This design was run with modified .lib files in place of the original ASAP7 PDK's. Gate delays, capacitances and power were changed (see the excerpt below), so these are not the results of the original ASAP7. The PDK's .lef, .gds and wire RC files are unchanged.

--- src/rtl/tl_sensor_cond_if.sv ---
// Detector inputs and conditioned traffic-present outputs of the sensor conditioner.
// master drives the raw detector lines; slave is the conditioner itself.
interface tl_sensor_cond_if;
  logic sen_a;
  logic sen_b;
  logic sen_al;
  logic sen_bl;
  logic Ta;
  logic Tb;
  logic Tal;
  logic Tbl;

  modport master (
    output sen_a, sen_b, sen_al, sen_bl,
    input  Ta, Tb, Tal, Tbl
  );

  modport slave (
    input  sen_a, sen_b, sen_al, sen_bl,
    output Ta, Tb, Tal, Tbl
  );
endinterface

--- src/rtl/tl_sensor_cond.sv ---
// Four independent detector conditioners: 2-flop synchronizer, debouncer and
// minimum-hold output FSM per channel, feeding the left-turn light controller.
module tl_sensor_cond #(
  parameter int unsigned DEB_CYCLES  = 4,
  parameter int unsigned HOLD_CYCLES = 8
) (
  input  logic              clk,
  input  logic              reset,
  tl_sensor_cond_if.slave   sif
);

  localparam int unsigned DCW = $clog2(DEB_CYCLES + 1);
  localparam int unsigned HCW = $clog2(HOLD_CYCLES + 1);
  localparam logic [DCW-1:0] DebLast  = DCW'(DEB_CYCLES - 1);
  localparam logic [HCW-1:0] HoldLoad = HCW'(HOLD_CYCLES - 1);

  typedef enum logic [1:0] {
    StOff  = 2'b00,
    StOn   = 2'b01,
    StHold = 2'b10
  } state_e;

  logic [3:0] raw;
  logic [3:0] t;

  assign raw = {sif.sen_bl, sif.sen_al, sif.sen_b, sif.sen_a};

  assign sif.Ta  = t[0];
  assign sif.Tb  = t[1];
  assign sif.Tal = t[2];
  assign sif.Tbl = t[3];

  for (genvar ch = 0; ch < 4; ch++) begin : g_ch
    logic           s1_q;
    logic           s2_q;
    logic           deb_q;
    logic [DCW-1:0] dcnt_q;
    state_e         state_q;
    logic [HCW-1:0] hcnt_q;
    logic           t_q;

    // Synchronizer and debouncer; any cycle of agreement restarts the count.
    always_ff @(posedge clk or posedge reset) begin
      if (reset) begin
        s1_q   <= 1'b0;
        s2_q   <= 1'b0;
        deb_q  <= 1'b0;
        dcnt_q <= '0;
      end else begin
        s1_q <= raw[ch];
        s2_q <= s1_q;
        if (s2_q == deb_q) begin
          dcnt_q <= '0;
        end else if (dcnt_q == DebLast) begin
          deb_q  <= s2_q;
          dcnt_q <= '0;
        end else begin
          dcnt_q <= dcnt_q + DCW'(1);
        end
      end
    end

    // Output FSM; t_q always tracks (state != StOff) so the output is glitch-free.
    always_ff @(posedge clk or posedge reset) begin
      if (reset) begin
        state_q <= StOff;
        hcnt_q  <= '0;
        t_q     <= 1'b0;
      end else begin
        case (state_q)
          StOff: begin
            if (deb_q) begin
              state_q <= StOn;
              t_q     <= 1'b1;
            end else begin
              t_q <= 1'b0;
            end
          end
          StOn: begin
            t_q <= 1'b1;
            if (!deb_q) begin
              state_q <= StHold;
              hcnt_q  <= HoldLoad;
            end
          end
          StHold: begin
            if (deb_q) begin
              state_q <= StOn;
              t_q     <= 1'b1;
            end else if (hcnt_q == '0) begin
              state_q <= StOff;
              t_q     <= 1'b0;
            end else begin
              hcnt_q <= hcnt_q - HCW'(1);
              t_q    <= 1'b1;
            end
          end
          default: begin
            state_q <= StOff;
            hcnt_q  <= '0;
            t_q     <= 1'b0;
          end
        endcase
      end
    end

    assign t[ch] = t_q;
  end

endmodule

--- src/flat_wrapper.sv ---
// flat-port wrapper written by rule: the top's interface ports become plain ports
module tl_sensor_cond_flat 
#(
  parameter int unsigned DEB_CYCLES  = 4,
  parameter int unsigned HOLD_CYCLES = 8
)
  (clk, reset, sif_sen_a, sif_sen_b, sif_sen_al, sif_sen_bl, sif_Ta, sif_Tb, sif_Tal, sif_Tbl);
  tl_sensor_cond_if sif_i ();
  input  logic clk;
  input  logic reset;
  input wire logic [$bits(sif_i.sen_a)-1:0] sif_sen_a;
  input wire logic [$bits(sif_i.sen_b)-1:0] sif_sen_b;
  input wire logic [$bits(sif_i.sen_al)-1:0] sif_sen_al;
  input wire logic [$bits(sif_i.sen_bl)-1:0] sif_sen_bl;
  output wire logic [$bits(sif_i.Ta)-1:0] sif_Ta;
  output wire logic [$bits(sif_i.Tb)-1:0] sif_Tb;
  output wire logic [$bits(sif_i.Tal)-1:0] sif_Tal;
  output wire logic [$bits(sif_i.Tbl)-1:0] sif_Tbl;
  assign sif_i.sen_a = sif_sen_a;
  assign sif_i.sen_b = sif_sen_b;
  assign sif_i.sen_al = sif_sen_al;
  assign sif_i.sen_bl = sif_sen_bl;
  assign sif_Ta = sif_i.Ta;
  assign sif_Tb = sif_i.Tb;
  assign sif_Tal = sif_i.Tal;
  assign sif_Tbl = sif_i.Tbl;
  tl_sensor_cond #(.DEB_CYCLES(DEB_CYCLES), .HOLD_CYCLES(HOLD_CYCLES)) u_core (.clk(clk), .reset(reset), .sif(sif_i));
endmodule
--- config.mk ---
export PLATFORM = asap7
export DESIGN_NAME = tl_sensor_cond_flat
export DESIGN_NICKNAME = d
export VERILOG_FILES = /design/src/rtl/tl_sensor_cond_if.sv /design/src/rtl/tl_sensor_cond.sv /design/src/flat_wrapper.sv
export SDC_FILE = /design/constraint.sdc
export NUM_CORES = 1
export LEC_CHECK = 0
export BUFFER_PORTS_ARGS = -buffer_cell BUFx3_ASAP7_75t_R
export CORE_ASPECT_RATIO = 1.4
export CORE_MARGIN = 2
export CORE_UTILIZATION = 63
export CORNER = TC
export CTS_BUF_LIST = BUFx2_ASAP7_75t_R BUFx4_ASAP7_75t_R BUFx8_ASAP7_75t_R
export DETAILED_ROUTE_END_ITERATION = 10
export HOLD_SLACK_MARGIN = 5.0
export PLACE_DENSITY = 0.89
export SETUP_SLACK_MARGIN = 50.0
export SLEW_MARGIN = 10
export SYNTH_ARGS = -nofsm -noshare
export SYNTH_HDL_FRONTEND = slang
export SYNTH_SLANG_ARGS = --single-unit
export TC_NLDM_LIB_FILES = /design/modified/asap7sc7p5t_AO_RVT_TT_nldm_211120.lib /design/modified/asap7sc7p5t_INVBUF_RVT_TT_nldm_220122.lib /design/modified/asap7sc7p5t_OA_RVT_TT_nldm_211120.lib /design/modified/asap7sc7p5t_SIMPLE_RVT_TT_nldm_211120.lib /design/modified/asap7sc7p5t_SEQ_RVT_TT_nldm_220123.lib
export TNS_END_PERCENT = 10
--- constraint.sdc ---
# times in ps, capacitances in fF
create_clock -name clk -period 360 [get_ports clk]
set_input_delay 18 -clock clk [delete_from_list [all_inputs] [get_ports clk]]
set_output_delay 18 -clock clk [all_outputs]
set_load 2 [all_outputs]
--- asap7_excerpts/config.mk ---
# Some lines of asap7/config.mk
# The design's config.mk overrides what is set with ?=.
export DONT_USE_CELLS          = *x1p*_ASAP7* *xp*_ASAP7*
export DONT_USE_CELLS          += SDF* ICG*
export IO_PLACER_H             ?= M4
export IO_PLACER_V             ?= M5
export PLACE_DENSITY ?= 0.60
export MIN_ROUTING_LAYER       ?= M2
export MIN_CLK_ROUTING_LAYER   ?= M4
export MAX_ROUTING_LAYER       ?= M7
--- asap7_excerpts/tech.lef ---
# Some lines of asap7/lef/asap7_tech_1x_201209.lef
LAYER M2
  TYPE ROUTING ;
  DIRECTION HORIZONTAL ;
  WIDTH 0.018 ;
  PITCH 0.045 0.036 ;
END M2
LAYER M3
  TYPE ROUTING ;
  DIRECTION VERTICAL ;
  PITCH 0.036 ;
  WIDTH 0.018 ;
END M3
LAYER M4
  TYPE ROUTING ;
  DIRECTION HORIZONTAL ;
  PITCH 0.048 ;
  WIDTH 0.024 ;
END M4
LAYER M5
  TYPE ROUTING ;
  DIRECTION VERTICAL ;
  PITCH 0.048 ;
  WIDTH 0.024 ;
END M5
LAYER M6
  TYPE ROUTING ;
  DIRECTION HORIZONTAL ;
  PITCH 0.064 ;
  WIDTH 0.032 ;
END M6
LAYER M7
  TYPE ROUTING ;
  DIRECTION VERTICAL ;
  PITCH 0.064 ;
  WIDTH 0.032 ;
  TYPE ROUTING ;
  DIRECTION VERTICAL ;
END M7
# Some lines of asap7/lef/asap7sc7p5t_28_R_1x_220121a.lef
SITE asap7sc7p5t
  CLASS CORE ;
  SIZE 0.054 BY 0.270 ;
END asap7sc7p5t
--- asap7_excerpts/setRC.tcl ---
# Some lines of asap7/setRC.tcl
# kohm/um and fF/um, for estimates until the routed wires are extracted.
set_layer_rc -layer M2 -resistance 4.62311E-02 -capacitance 1.84542E-01
set_layer_rc -layer M3 -resistance 3.63251E-02 -capacitance 1.53955E-01
set_layer_rc -layer M4 -resistance 2.03083E-02 -capacitance 1.89434E-01
set_layer_rc -layer M5 -resistance 1.93005E-02 -capacitance 1.71593E-01
set_layer_rc -layer M6 -resistance 1.18619E-02 -capacitance 1.76146E-01
set_layer_rc -layer M7 -resistance 1.25311E-02 -capacitance 1.47030E-01
set_wire_rc -signal -resistance 3.23151E-02 -capacitance 1.73323E-01
set_wire_rc -clock -resistance 5.13971E-02 -capacitance 1.44549E-01
--- asap7_excerpts/modified/cells.lib ---
/* modified .lib: these are not the original PDK's values */
/* Excerpt of the modified library that the flow read. Cells: for some kinds of gate, the type with
   the most total area after synthesis (run 1). It also covers part of the worst setup path after
   layout (run 1). Some of that path's arcs have their delay table, with only the index points near
   the path's slews and loads. Further tables are examples, with their first few index points only.
   Units and nominal conditions, the same in each file, are given once. Everything else is left out.
   */
/* /design/modified/asap7sc7p5t_AO_RVT_TT_nldm_211120.lib (modified) */
library (asap7sc7p5t_AO_RVT_TT_nldm_211120) {
  delay_model : table_lookup;
  capacitive_load_unit (1,ff);
  leakage_power_unit : "1pW";
  time_unit : "1ps";
  voltage_unit : "1V";
  nom_voltage : 0.7;
  lu_table_template (delay_template_7x7_x1) {
    variable_1 : input_net_transition;
    variable_2 : total_output_net_capacitance;
  }
  power_lut_template (power_template_7x7_x1) {
    variable_1 : input_transition_time;
    variable_2 : total_output_net_capacitance;
  }
  cell (AO21x1_ASAP7_75t_R) {
    area : 0.08748;
    leakage_power () {
      value : 83.7198;
    }
    pin (Y) {
      direction : output;
      function : "(A1 * A2) + (B)";
      timing () {
        related_pin : "A1";
        timing_sense : positive_unate;
        timing_type : combinational;
        cell_rise (delay_template_7x7_x1) {
          index_1 ("5, 10, 20");
          index_2 ("0.72, 1.44");
          values ( \
            "21.0356, 25.1644", \
            "22.4334, 26.5601", \
            "25.0009, 29.132" \
          );
        }
      }
      internal_power () {
        related_pin : "B";
        when : "(!A1 * !A2)";
        rise_power (power_template_7x7_x1) {
          index_1 ("5, 10");
          index_2 ("0.72, 1.44");
          values ( \
            "0.093997, 0.0977672", \
            "0.0901282, 0.0936854" \
          );
        }
      }
    }
    pin (A1) {
      direction : input;
      capacitance : 0.556025;
    }
    pin (A2) {
      direction : input;
      capacitance : 0.57002;
    }
    pin (B) {
      direction : input;
      capacitance : 0.570737;
    }
  }
}
/* /design/modified/asap7sc7p5t_INVBUF_RVT_TT_nldm_220122.lib (modified) */
library (asap7sc7p5t_INVBUF_RVT_TT_nldm_211120) {
  lu_table_template (delay_template_7x7_x1) {
    variable_1 : input_net_transition;
    variable_2 : total_output_net_capacitance;
  }
  power_lut_template (power_template_7x7_x1) {
    variable_1 : input_transition_time;
    variable_2 : total_output_net_capacitance;
  }
  cell (BUFx2_ASAP7_75t_R) {
    area : 0.0729;
    leakage_power () {
      value : 124.148;
    }
    pin (Y) {
      direction : output;
      function : "A";
    }
    pin (A) {
      direction : input;
      capacitance : 0.368653;
    }
  }
  cell (BUFx6f_ASAP7_75t_R) {
    area : 0.1458;
    pin (Y) {
      direction : output;
      function : "A";
      timing () {
        related_pin : "A";
        timing_sense : positive_unate;
        timing_type : combinational;
        cell_fall (delay_template_7x7_x1) {
          index_1 ("40, 80, 160");
          index_2 ("2.88, 5.76, 11.52");
          values ( \
            "50.7291, 55.0603, 62.3119", \
            "66.176, 70.8907, 78.4449", \
            "87.0832, 92.3605, 100.62" \
          );
        }
      }
    }
    pin (A) {
      direction : input;
      capacitance : 0.82998;
    }
  }
  cell (INVx1_ASAP7_75t_R) {
    area : 0.04374;
    leakage_power () {
      value : 47.5777;
    }
    pin (Y) {
      direction : output;
      function : "!A";
      timing () {
        related_pin : "A";
        timing_sense : negative_unate;
        timing_type : combinational;
        cell_rise (delay_template_7x7_x1) {
          index_1 ("10, 20");
          index_2 ("0.72, 1.44, 2.88");
          values ( \
            "11.8311, 15.7976, 23.5455", \
            "15.7668, 20.7653, 28.7839" \
          );
        }
      }
      internal_power () {
        related_pin : "A";
        rise_power (power_template_7x7_x1) {
          index_1 ("5, 10");
          index_2 ("0.72, 1.44");
          values ( \
            "0.109418, 0.112281", \
            "0.104613, 0.107314" \
          );
        }
      }
    }
    pin (A) {
      direction : input;
      capacitance : 0.626127;
    }
  }
}
/* /design/modified/asap7sc7p5t_OA_RVT_TT_nldm_211120.lib (modified) */
library (asap7sc7p5t_OA_RVT_TT_nldm_211120) {
  lu_table_template (delay_template_7x7_x1) {
    variable_1 : input_net_transition;
    variable_2 : total_output_net_capacitance;
  }
  cell (OA21x2_ASAP7_75t_R) {
    area : 0.10206;
    leakage_power () {
      value : 110.25;
    }
    pin (Y) {
      direction : output;
      function : "(A1 * B) + (A2 * B)";
      timing () {
        related_pin : "A1";
        timing_sense : positive_unate;
        timing_type : combinational;
        cell_fall (delay_template_7x7_x1) {
          index_1 ("10, 20");
          index_2 ("1.44, 2.88");
          values ( \
            "33.6565, 38.3154", \
            "37.0381, 41.6916" \
          );
        }
      }
    }
    pin (A1) {
      direction : input;
      capacitance : 0.382732;
    }
    pin (A2) {
      direction : input;
      capacitance : 0.403575;
    }
    pin (B) {
      direction : input;
      capacitance : 0.395131;
    }
  }
}
/* /design/modified/asap7sc7p5t_SIMPLE_RVT_TT_nldm_211120.lib (modified) */
library (asap7sc7p5t_SIMPLE_RVT_TT_nldm_211120) {
  lu_table_template (delay_template_7x7_x1) {
    variable_1 : input_net_transition;
    variable_2 : total_output_net_capacitance;
  }
  cell (AND2x2_ASAP7_75t_R) {
    area : 0.08748;
    leakage_power () {
      value : 161.769;
    }
    pin (Y) {
      direction : output;
      function : "(A * B)";
      timing () {
        related_pin : "A";
        timing_sense : positive_unate;
        timing_type : combinational;
        cell_rise (delay_template_7x7_x1) {
          index_1 ("5, 10, 20");
          index_2 ("1.44, 2.88, 5.76");
          values ( \
            "32.7681, 38.8105, 49.3086", \
            "34.8106, 40.8348, 51.3734", \
            "38.7036, 44.7174, 55.2291" \
          );
        }
      }
    }
    pin (A) {
      direction : input;
      capacitance : 0.507492;
    }
    pin (B) {
      direction : input;
      capacitance : 0.552638;
    }
  }
  cell (NAND2x1_ASAP7_75t_R) {
    area : 0.08748;
    leakage_power () {
      value : 72.076;
    }
    pin (Y) {
      direction : output;
      function : "(!A) + (!B)";
      timing () {
        related_pin : "A";
        timing_sense : negative_unate;
        timing_type : combinational;
        cell_rise (delay_template_7x7_x1) {
          index_1 ("5, 10, 20");
          index_2 ("0.72, 1.44");
          values ( \
            "12.9714, 16.6766", \
            "15.1156, 18.9425", \
            "19.6884, 23.4431" \
          );
        }
      }
    }
    pin (A) {
      direction : input;
      capacitance : 0.831754;
    }
    pin (B) {
      direction : input;
      capacitance : 0.831878;
    }
  }
  cell (NOR2x1_ASAP7_75t_R) {
    area : 0.08748;
    leakage_power () {
      value : 78.7803;
    }
    pin (Y) {
      direction : output;
      function : "(!A * !B)";
      timing () {
        related_pin : "A";
        timing_sense : negative_unate;
        timing_type : combinational;
        cell_rise (delay_template_7x7_x1) {
          index_1 ("5, 10");
          index_2 ("0.72, 1.44");
          values ( \
            "14.7189, 19.1684", \
            "17.1035, 21.5881" \
          );
        }
      }
    }
    pin (A) {
      direction : input;
      capacitance : 1.01137;
    }
    pin (B) {
      direction : input;
      capacitance : 1.02735;
    }
  }
  cell (OR3x1_ASAP7_75t_R) {
    area : 0.08748;
    leakage_power () {
      value : 63.2234;
    }
    pin (Y) {
      direction : output;
      function : "(A) + (B) + (C)";
      timing () {
        related_pin : "B";
        timing_sense : positive_unate;
        timing_type : combinational;
        cell_fall (delay_template_7x7_x1) {
          index_1 ("10, 20");
          index_2 ("0.72, 1.44, 2.88");
          values ( \
            "42.2845, 47.5912, 56.3791", \
            "45.8298, 51.1387, 59.9216" \
          );
        }
      }
    }
    pin (A) {
      direction : input;
      capacitance : 0.408141;
    }
    pin (B) {
      direction : input;
      capacitance : 0.381613;
    }
    pin (C) {
      direction : input;
      capacitance : 0.38181;
    }
  }
  cell (TIEHIx1_ASAP7_75t_R) {
    area : 0.04374;
    leakage_power () {
      value : 0.824223;
    }
    pin (H) {
      direction : output;
      function : "1";
    }
  }
  cell (XOR2x2_ASAP7_75t_R) {
    area : 0.16038;
    leakage_power () {
      value : 222.544;
    }
    pin (Y) {
      direction : output;
      function : "(A * !B) + (!A * B)";
      timing () {
        related_pin : "A";
        timing_sense : positive_unate;
        timing_type : combinational;
        when : "!B";
        cell_rise (delay_template_7x7_x1) {
          index_1 ("5, 10");
          index_2 ("1.44, 2.88");
          values ( \
            "43.8989, 51.344", \
            "46.1978, 53.6378" \
          );
        }
      }
    }
    pin (A) {
      direction : input;
      capacitance : 0.856378;
    }
    pin (B) {
      direction : input;
      capacitance : 0.903989;
    }
  }
}
/* /design/modified/asap7sc7p5t_SEQ_RVT_TT_nldm_220123.lib (modified) */
library (asap7sc7p5t_SEQ_RVT_TT_nldm_220123) {
  lu_table_template (delay_template_7x7) {
    variable_1 : input_net_transition;
    variable_2 : total_output_net_capacitance;
  }
  power_lut_template (passive_power_template_7x1) {
    variable_1 : input_transition_time;
  }
  cell (DFFASRHQNx1_ASAP7_75t_R) {
    area : 0.37908;
    leakage_power () {
      value : 285.669;
    }
    pin (QN) {
      direction : output;
      function : "IQN";
      timing () {
        related_pin : "CLK";
        timing_sense : non_unate;
        timing_type : rising_edge;
        cell_fall (delay_template_7x7) {
          index_1 ("20, 40, 80");
          index_2 ("5.76, 11.52");
          values ( \
            "137.18, 171.774", \
            "146.255, 180.874", \
            "159.414, 194.038" \
          );
        }
      }
    }
    pin (CLK) {
      direction : input;
      capacitance : 0.384206;
      internal_power () {
        when : "(!D * !RESETN * !SETN * !QN)";
        rise_power (passive_power_template_7x1) {
          index_1 ("5, 10");
          values ( \
            "0.221622, 0.21921" \
          );
        }
      }
    }
    pin (D) {
      direction : input;
      capacitance : 0.466194;
    }
    pin (RESETN) {
      direction : input;
      capacitance : 0.614026;
    }
    pin (SETN) {
      direction : input;
      capacitance : 0.895944;
    }
    ff (IQN,IQNN) {
      clear : "!SETN";
      clocked_on : "CLK";
      next_state : "!D";
      preset : "!RESETN";
    }
  }
}
(results with the modified .lib)
Use of the excerpt's cells after synthesis (run 1)
instances and area
  library cell      count  total area (um2)
  DFFASRHQNx1       52     19.712
  INVx1             39     1.706
  AO21x1            17     1.487
  AND2x2            16     1.400
  BUFx2             19     1.385
  XOR2x2            8      1.283
  OA21x2            12     1.225
  OR3x1             12     1.050
  BUFx6f            5      0.729
  NAND2x1           7      0.612
  NOR2x1            4      0.350
  TIEHIx1           1      0.044
  other types (16)  64     7.159
  total             256    38.141

Cell delays on the worst setup path of the routed design (run 1)
Extracted parasitics: loads include the wires, and delays are computed at the effective capacitance, not at the whole load.

launch
  path type = register to register
  launch clock arrival = 101.0 ps

arc by arc
  library cell  timing arc  edges         input wire delay (ps)  input transition (ps)  fanout  output load (fF)  arc delay (ps)  arrival at the output (ps)
  DFFASRHQNx1   CLK to QN   rise to fall  0.0                    68.7                   8       6.31              158.8           259.8
  BUFx6f        A to Y      fall to fall  0.3                    98.3                   2       1.41              68.5            328.6
  OA21x2        A1 to Y     fall to fall  0.1                    18.8                   1       0.48              33.5            362.2
  OR3x1         B to Y      fall to fall  0.0                    12.3                   1       0.69              42.8            405.1
  INVx1         A to Y      fall to rise  0.0                    19.1                   1       0.53              14.1            419.3

at the end point
  arrival = 419.3 ps
  data required time = 436.8 ps
  path slack = 17.5 ps

(results with the modified .lib)
==> reports/results.tsv, run 1 <==
metric	value	unit
outcome	complete, no violations	
register area share after synthesis	51.7	%
Synth Register Bits	52	
Site Rows	33	
RR Startpoint	u_core.g_ch[3].deb_q$_DFFE_PP0P_	
H-tree Lvls	2	
core box area	57.7	um2
Yosys top cell by area	DFFASRHQNx1	
IO Count	10	
Worst VDD drop	0.00287	V
HP Class	in -> async	
Final min period	343	ps
CTS tree	done	
critical path required time	437	ps
pin count of the biggest net entering global routing	53	
vias in the first global route	2132	
leading cell types in the layout, fill and taps excluded	52 x DFFASRHQNx1, 52 x TIEHIx1, 37 x INVx1	
synth warn	1	
Post-Syn Area	38.1	um2
skew final	10.5	ps
worst rel slew slack	21.3	%
final hold vios	0	
worst-path fanout max	8	
Setup Crit Path Kind	reg -> reg	
clock sink count	52	
Initial Utilization	66.1	%
top cell type's share of synthesized area	51.7	%
cell count after synthesis	256	
CP max stage delay	159	ps
Max-cap violations	0	
Total GRT Usage	4.81	%
worst-margin pin slew	252	ps
fillers	257	
Routed WL per cell	1.44	um
routability congestion estimate	0.546	
die height	13.2	um
total wire length	557	um
slowest cell on the critical path	DFFASRHQNx1	
number of buffers created by CTS	5	
DRC viols	0	
antenna-violating nets left	0	
nature of the critical path endpoint	flip-flop	
TNS Setup	0	ps
LEAKAGE	24.1	nW
CTS max path bufs	2	
die footprint	140	um2
reg2reg setup slack	17	ps
Layout Nets	326	
DRT iter0 DRCs	50	
CP arrival	419	ps
ant diodes	0	
Worst-Skew Late Latency	104	ps
final period utilization	95.1	%
Reg2Reg Depth	4	
post-synth cell types	28	
fin cells	386	
RSZ-0062 raised after global routing	yes	
Final Setup Violations	0	
Via density	5.92	
total number of vias	2286	
first-pass GRT wire length	915	um
Max Slew Vio Count	0	
post-placement cell count	355	
worst r2r dst	u_core.g_ch[3].hcnt_q[3]$_DFFE_PP0P_	
Area growth syn-to-layout	15.1	%
clock-pin slew on the worst setup and hold paths	74	ps
highest clock rate	2920	MHz
syn avg cell area	0.149	um2
Detailed Routing Iterations Pass 1	3	
CP cell instances	BUFx6f > OA21x2 > OR3x1 > INVx1	
placed wire-length estimate	371	um
CP Launch Type	flip-flop	
share of cells above drive strength 1	30.3	%
die width	10.6	um
total grt overflow	0	
synth top area cells	DFFASRHQNx1 52%, INVx1 4.5%, AO21x1 3.9%	
I/O Buffers	9	
PD cells	13900	nW/um2
Root Buffer	BUFx2	
-- metal layers --
| metal | wire length, um | track usage, % | share of wire [%] | up-vias |
|---|---|---|---|---|
| M1 | - | - | - | 888 |
| M2 | 190 | 9.41 | 34 | 1294 |
| M3 | 316 | 10.9 | 57 | 91 |
| M4 | 41 | 1.45 | 7.4 | 13 |
| M5 | 9 | 1.39 | 1.6 | 0 |
| M6 | 0 | 0 | 0 | 0 |
| M7 | 0 | 0 | 0 | - |
-- cell usage after synthesis (all sizes together) --
cell type	instances
OA21	12
NOR2	5
DFFASRHQN	52
NOR3	2
TIEHI	1
OR2	1
INV	39
OR3	12
AO21	17
BUF	33
AND4	6
XOR2	8
OR4	5
AO22	5
AND3	7
NAND2	7
AND5	1
AOI21	7
OA22	1
OA211	7
NAND3	2
OAI21	9
AND2	17
-- worst max path at each step --
stage / from / end / slack, ps / depth (start not counted)
after floorplan: u_core.g_ch[1].hcnt_q[0]$_DFFE_PP0P_ / u_core.g_ch[1].hcnt_q[0]$_DFFE_PP0P_ / 31 / 6
after global placement: u_core.g_ch[3].deb_q$_DFFE_PP0P_ / u_core.g_ch[3].hcnt_q[3]$_DFFE_PP0P_ / 23 / 4
after detailed placement: u_core.g_ch[1].deb_q$_DFFE_PP0P_ / u_core.g_ch[1].hcnt_q[2]$_DFFE_PP0P_ / 20 / 4
after CTS: u_core.g_ch[3].deb_q$_DFFE_PP0P_ / u_core.g_ch[3].hcnt_q[3]$_DFFE_PP0P_ / 21 / 4
after global routing: u_core.g_ch[3].deb_q$_DFFE_PP0P_ / u_core.g_ch[3].hcnt_q[3]$_DFFE_PP0P_ / 10 / 4
final: u_core.g_ch[3].deb_q$_DFFE_PP0P_ / u_core.g_ch[3].hcnt_q[3]$_DFFE_PP0P_ / 17 / 4
-- area by class of cell --
class | count | area (um2) | area share, %
tie cells | 52 | 2.27 | 5.18
flip-flops and latches | 52 | 19.7 | 44.9
clock inverters | 2 | 0.0875 | 0.199
multi-input cells | 131 | 13.9 | 31.7
inverters | 39 | 1.76 | 4.02
clock buffers | 5 | 0.365 | 0.831
repair buffers | 39 | 3.85 | 8.77
well taps | 66 | 1.92 | 4.39
-- flip-flops by register name, summed over array words and instances, names as in the netlist --
register,count
u_core.g_ch.hcnt_q,16
u_core.g_ch.dcnt_q,12
u_core.g_ch.state_q,8
u_core.g_ch.deb_q,4
u_core.g_ch.s1_q,4
u_core.g_ch.s2_q,4
u_core.sif.Ta,1
u_core.sif.Tal,1
u_core.sif.Tb,1
u_core.sif.Tbl,1
-- logic make-up after synthesis --
kind of cell	Yosys count	synth area share [%]
buffers and inverters	72	12.1
AND/OR/NAND/NOR	65	16.5
AO/OA/AOI/OAI	58	16.2
flip-flops	52	51.7
XOR/XNOR	8	3.36
other	1	0.115
-- worst max-delay path: cells and delay by family (launching register included) --
kind                   cells  cell delay (ps)
AO/OA/AOI/OAI              1               34
flip-flops                 1              159
buffers and inverters      2               83
AND/OR/NAND/NOR            1               43
-- report_power, final --
part / internal [mW] / leakage [nW] / total [mW] / switching [mW]
Clock: 0.0144 / 0.358 / 0.0573 / 0.0429
Combinational: 0.166 / 14.8 / 0.289 / 0.123
Sequential: 0.192 / 8.92 / 0.263 / 0.0704
Total: 0.372 / 24.1 / 0.609 / 0.236
-- metrics by stage --
stage               instance area, um2  setup WS [ps]  power (mW)  util, %  hold slack [ps]
finish                            43.9           17.5       0.609     76.0             13.8
global route                      43.9           9.55       0.634     76.0             16.2
CTS                               43.4           21.5       0.596     75.3             15.7
detailed placement                41.1           20.0       0.523     71.2             28.9
global placement                  41.1           22.8       0.516     71.2             28.8
floorplan                         40.4           31.4       0.521        -             1.40
-- what timing repair did --
action                     4_1_cts  5_1_grt
setup buffers                    4        2
resized for setup                1        2
hold endpoints to repair        56        0
pin swaps                        5        3
hold buffers                    18        0
setup endpoints to repair       32       33
gates cloned                     0        0
Power figures use the tool's default switching activity.
==> inputs of run 2 (changes only) <==
Settings changed: CORE_UTILIZATION 63 to 65, PLACE_DENSITY 0.89 to 0.91.
Clock period 360 ps to 410 ps, I/O delays scaled along.
(results with the modified .lib)
==> run 2 against run 1 <==
Net effect: final cell count down 2.6%; via count down 1.8%; core utilization up 1.2 points; clock power up 2%; clock-buffer cell count up 1; sequential power down 10%; die area down 2.0%.
==> reports/results.tsv, run 2 (synthesis gave the netlist of run 1 again) <==
metric	value	unit	change
PD cells	11900	nW/um2	-14%
clock-pin slew on the worst setup and hold paths	75	ps	about the same
HP Class	in -> async		
core box area	55.1	um2	-4.6%
slowest cell on the critical path	DFFASRHQNx1		
Root Buffer	BUFx2		
Net Sw Power	200	uW	-15%
worst rel slew slack	22.9	%	+1.6 points
CP arrival	431	ps	+12 ps
wire length on M4	34	um	-17%
Combinational Power Share	41.7	%	-5.7 points
DR WL M3	287	um	-9.2%
Routed WL per cell	1.36	um	-5.6%
leading cell types in the layout, fill and taps excluded	52 x DFFASRHQNx1, 52 x TIEHIx1, 38 x INVx1		
total power	504	uW	-17%
Initial Utilization	69.3	%	+3.2 points
sequential share of power	46.8	%	+3.6 points
design area	42.5	um2	-3.2%
WL M2	175	um	-7.9%
share of cells above drive strength 1	27.9	%	-2.4 points
final hold vios	0		unchanged
Final Setup Violations	0		unchanged
CTS max path bufs	2		unchanged
Worst VDD drop	0.00233	V	-19%
critical path required time	498	ps	+62 ps
skew final	9.29	ps	-1.21 ps
hold slack	13.9	ps	+0.111 ps
worst-margin pin slew	247	ps	-5.01 ps
nature of the critical path endpoint	flip-flop		
Total GRT Usage	4.97	%	+0.15 points
Worst-Skew Late Latency	107	ps	+2 ps
max reg flops	16		unchanged
DRC viols	0		unchanged
antenna-violating nets left	0		unchanged
ant diodes	0		unchanged
die height	13.1	um	-1.1%
pin count of the biggest net entering global routing	53		unchanged
Site Rows	32		-3.0%
H-tree Lvls	2		unchanged
worst setup margin	67.3	ps	+49.8 ps
DRT iter0 DRCs	68		+36%
number of buffers created by CTS	5		unchanged
Max-cap violations	0		unchanged
first-pass GRT wire length	906	um	-0.98%
highest clock rate	2920	MHz	about the same
area post-placement	40.3	um2	-2.0%
total wire length	512	um	-8.1%
CP max stage delay	154	ps	-4 ps
CP Launch Type	flip-flop		
power share of the clock group	11.5	%	+2.1 points
fin cells	376		-2.6%
total number of vias	2244		-1.8%
post-placement cell count	348		-2.0%
post-layout util	77.2	%	+1.2 points
fillers	255		-0.78%
routability congestion estimate	0.555		+1.6%
internal cell power	305	uW	-18%
Layout Nets	317		-2.8%
switch share	39.6	%	+0.78 points
TNS Setup	0	ps	unchanged
LEAKAGE	22.4	nW	-7.0%
placed wire-length estimate	354	um	-4.6%
die width	10.5	um	-0.96%
total grt overflow	0		unchanged
worst slack, placed	62.3	ps	+42.3 ps
die footprint	137	um2	-2.0%
CP cell instances	AND4x1 > INVx1 > OR4x1 > NAND2x1		
clock sink count	52		unchanged
final period utilization	83.6	%	-12 points
IO Count	10		unchanged
biggest registers after layout	u_core.g_ch.hcnt_q (16), u_core.g_ch.dcnt_q (12), u_core.g_ch.state_q (8)		
outcome	complete, no violations		
vias in the first global route	2079		-2.5%
Final min period	343	ps	+0.206 ps
Detailed Routing Iterations Pass 1	3		unchanged
Area growth syn-to-layout	11.4	%	
CTS resizes	0		-1
RSZ-0062 raised after global routing	no		
Max Slew Vio Count	0		unchanged
Reg2Reg Depth	4		unchanged
Setup Crit Path Kind	reg -> reg		
worst-path fanout max	8		unchanged
CTS tree	done		
Via density	5.97		+0.77%
Biggest register	u_core.g_ch.hcnt_q		
I/O Buffers	9		unchanged
[run 2: cell types whose count changed in the layout (fill, tap and decap cells not counted)]
cell	previous run	this run
INVx2	4	2
NAND3x1	1	2
NAND3x2	1	0
INVx3	0	1
BUFx6f	12	3
INVx1	37	38
BUFx4	0	1
[run 2: cell type report]
class	instances	area, um2	share of cell area [%]
well taps	64	1.87	4.39
tie cells	52	2.27	5.35
clock buffers	6	0.467	1.10
inverters	39	1.72	4.05
flip-flops and latches	52	19.7	46.4
repair buffers	30	2.54	5.97
multi-input cells	131	13.8	32.4
clock inverters	2	0.131	0.309
[run 2: layer usage]
metal	global-route usage, %	part of all wire [%]
M2	9.81	34
M3	10.8	56
M4	1.73	6.6
M5	1.86	2.9
M6	0	0
M7	0	0
[run 2: path summary, 6_finish.rpt]
kind / start / to / slack, ps
worst min-delay path: reset / u_core.g_ch[0].dcnt_q[0]$_DFF_PP0_ / 14
max in group asynchronous: reset / u_core.g_ch[2].state_q[0]$_DFFE_PP0P_ / 332
worst max register to register: u_core.g_ch[1].deb_q$_DFFE_PP0P_ / u_core.g_ch[1].hcnt_q[2]$_DFFE_PP0P_ / 67
worst min register to register: u_core.g_ch[1].s1_q$_DFF_PP0_ / u_core.g_ch[1].s2_q$_DFF_PP0_ / 74
min in group clk: sif_sen_al / u_core.g_ch[2].s1_q$_DFF_PP0_ / 36
worst max-delay path: u_core.g_ch[1].deb_q$_DFFE_PP0P_ / u_core.g_ch[1].hcnt_q[2]$_DFFE_PP0P_ / 67
[run 2: timing repair]
item | CTS | global route
endpoints found under the hold margin | 56 | 0
setup buffers | 2 | 0
hold buffers | 18 | 0
endpoints found under the setup margin | 2 | 0
[run 2: worst max-delay path, delay by kind of cell (launching register included)]
kind,cells,cell delay (ps)
DFF,1,154
and+or+nand+nor,3,153
buffers and inverters,1,16
[run 2: power by group through the flow]
stage                     sequential, mW  clock (mW)  combinational [mW]
final                              0.236      0.0582               0.210
after global routing               0.241      0.0638               0.223
after CTS                          0.236      0.0586               0.210
after detailed placement           0.243           0               0.197
after global placement             0.241           0               0.194
after floorplan                    0.196           0               0.262
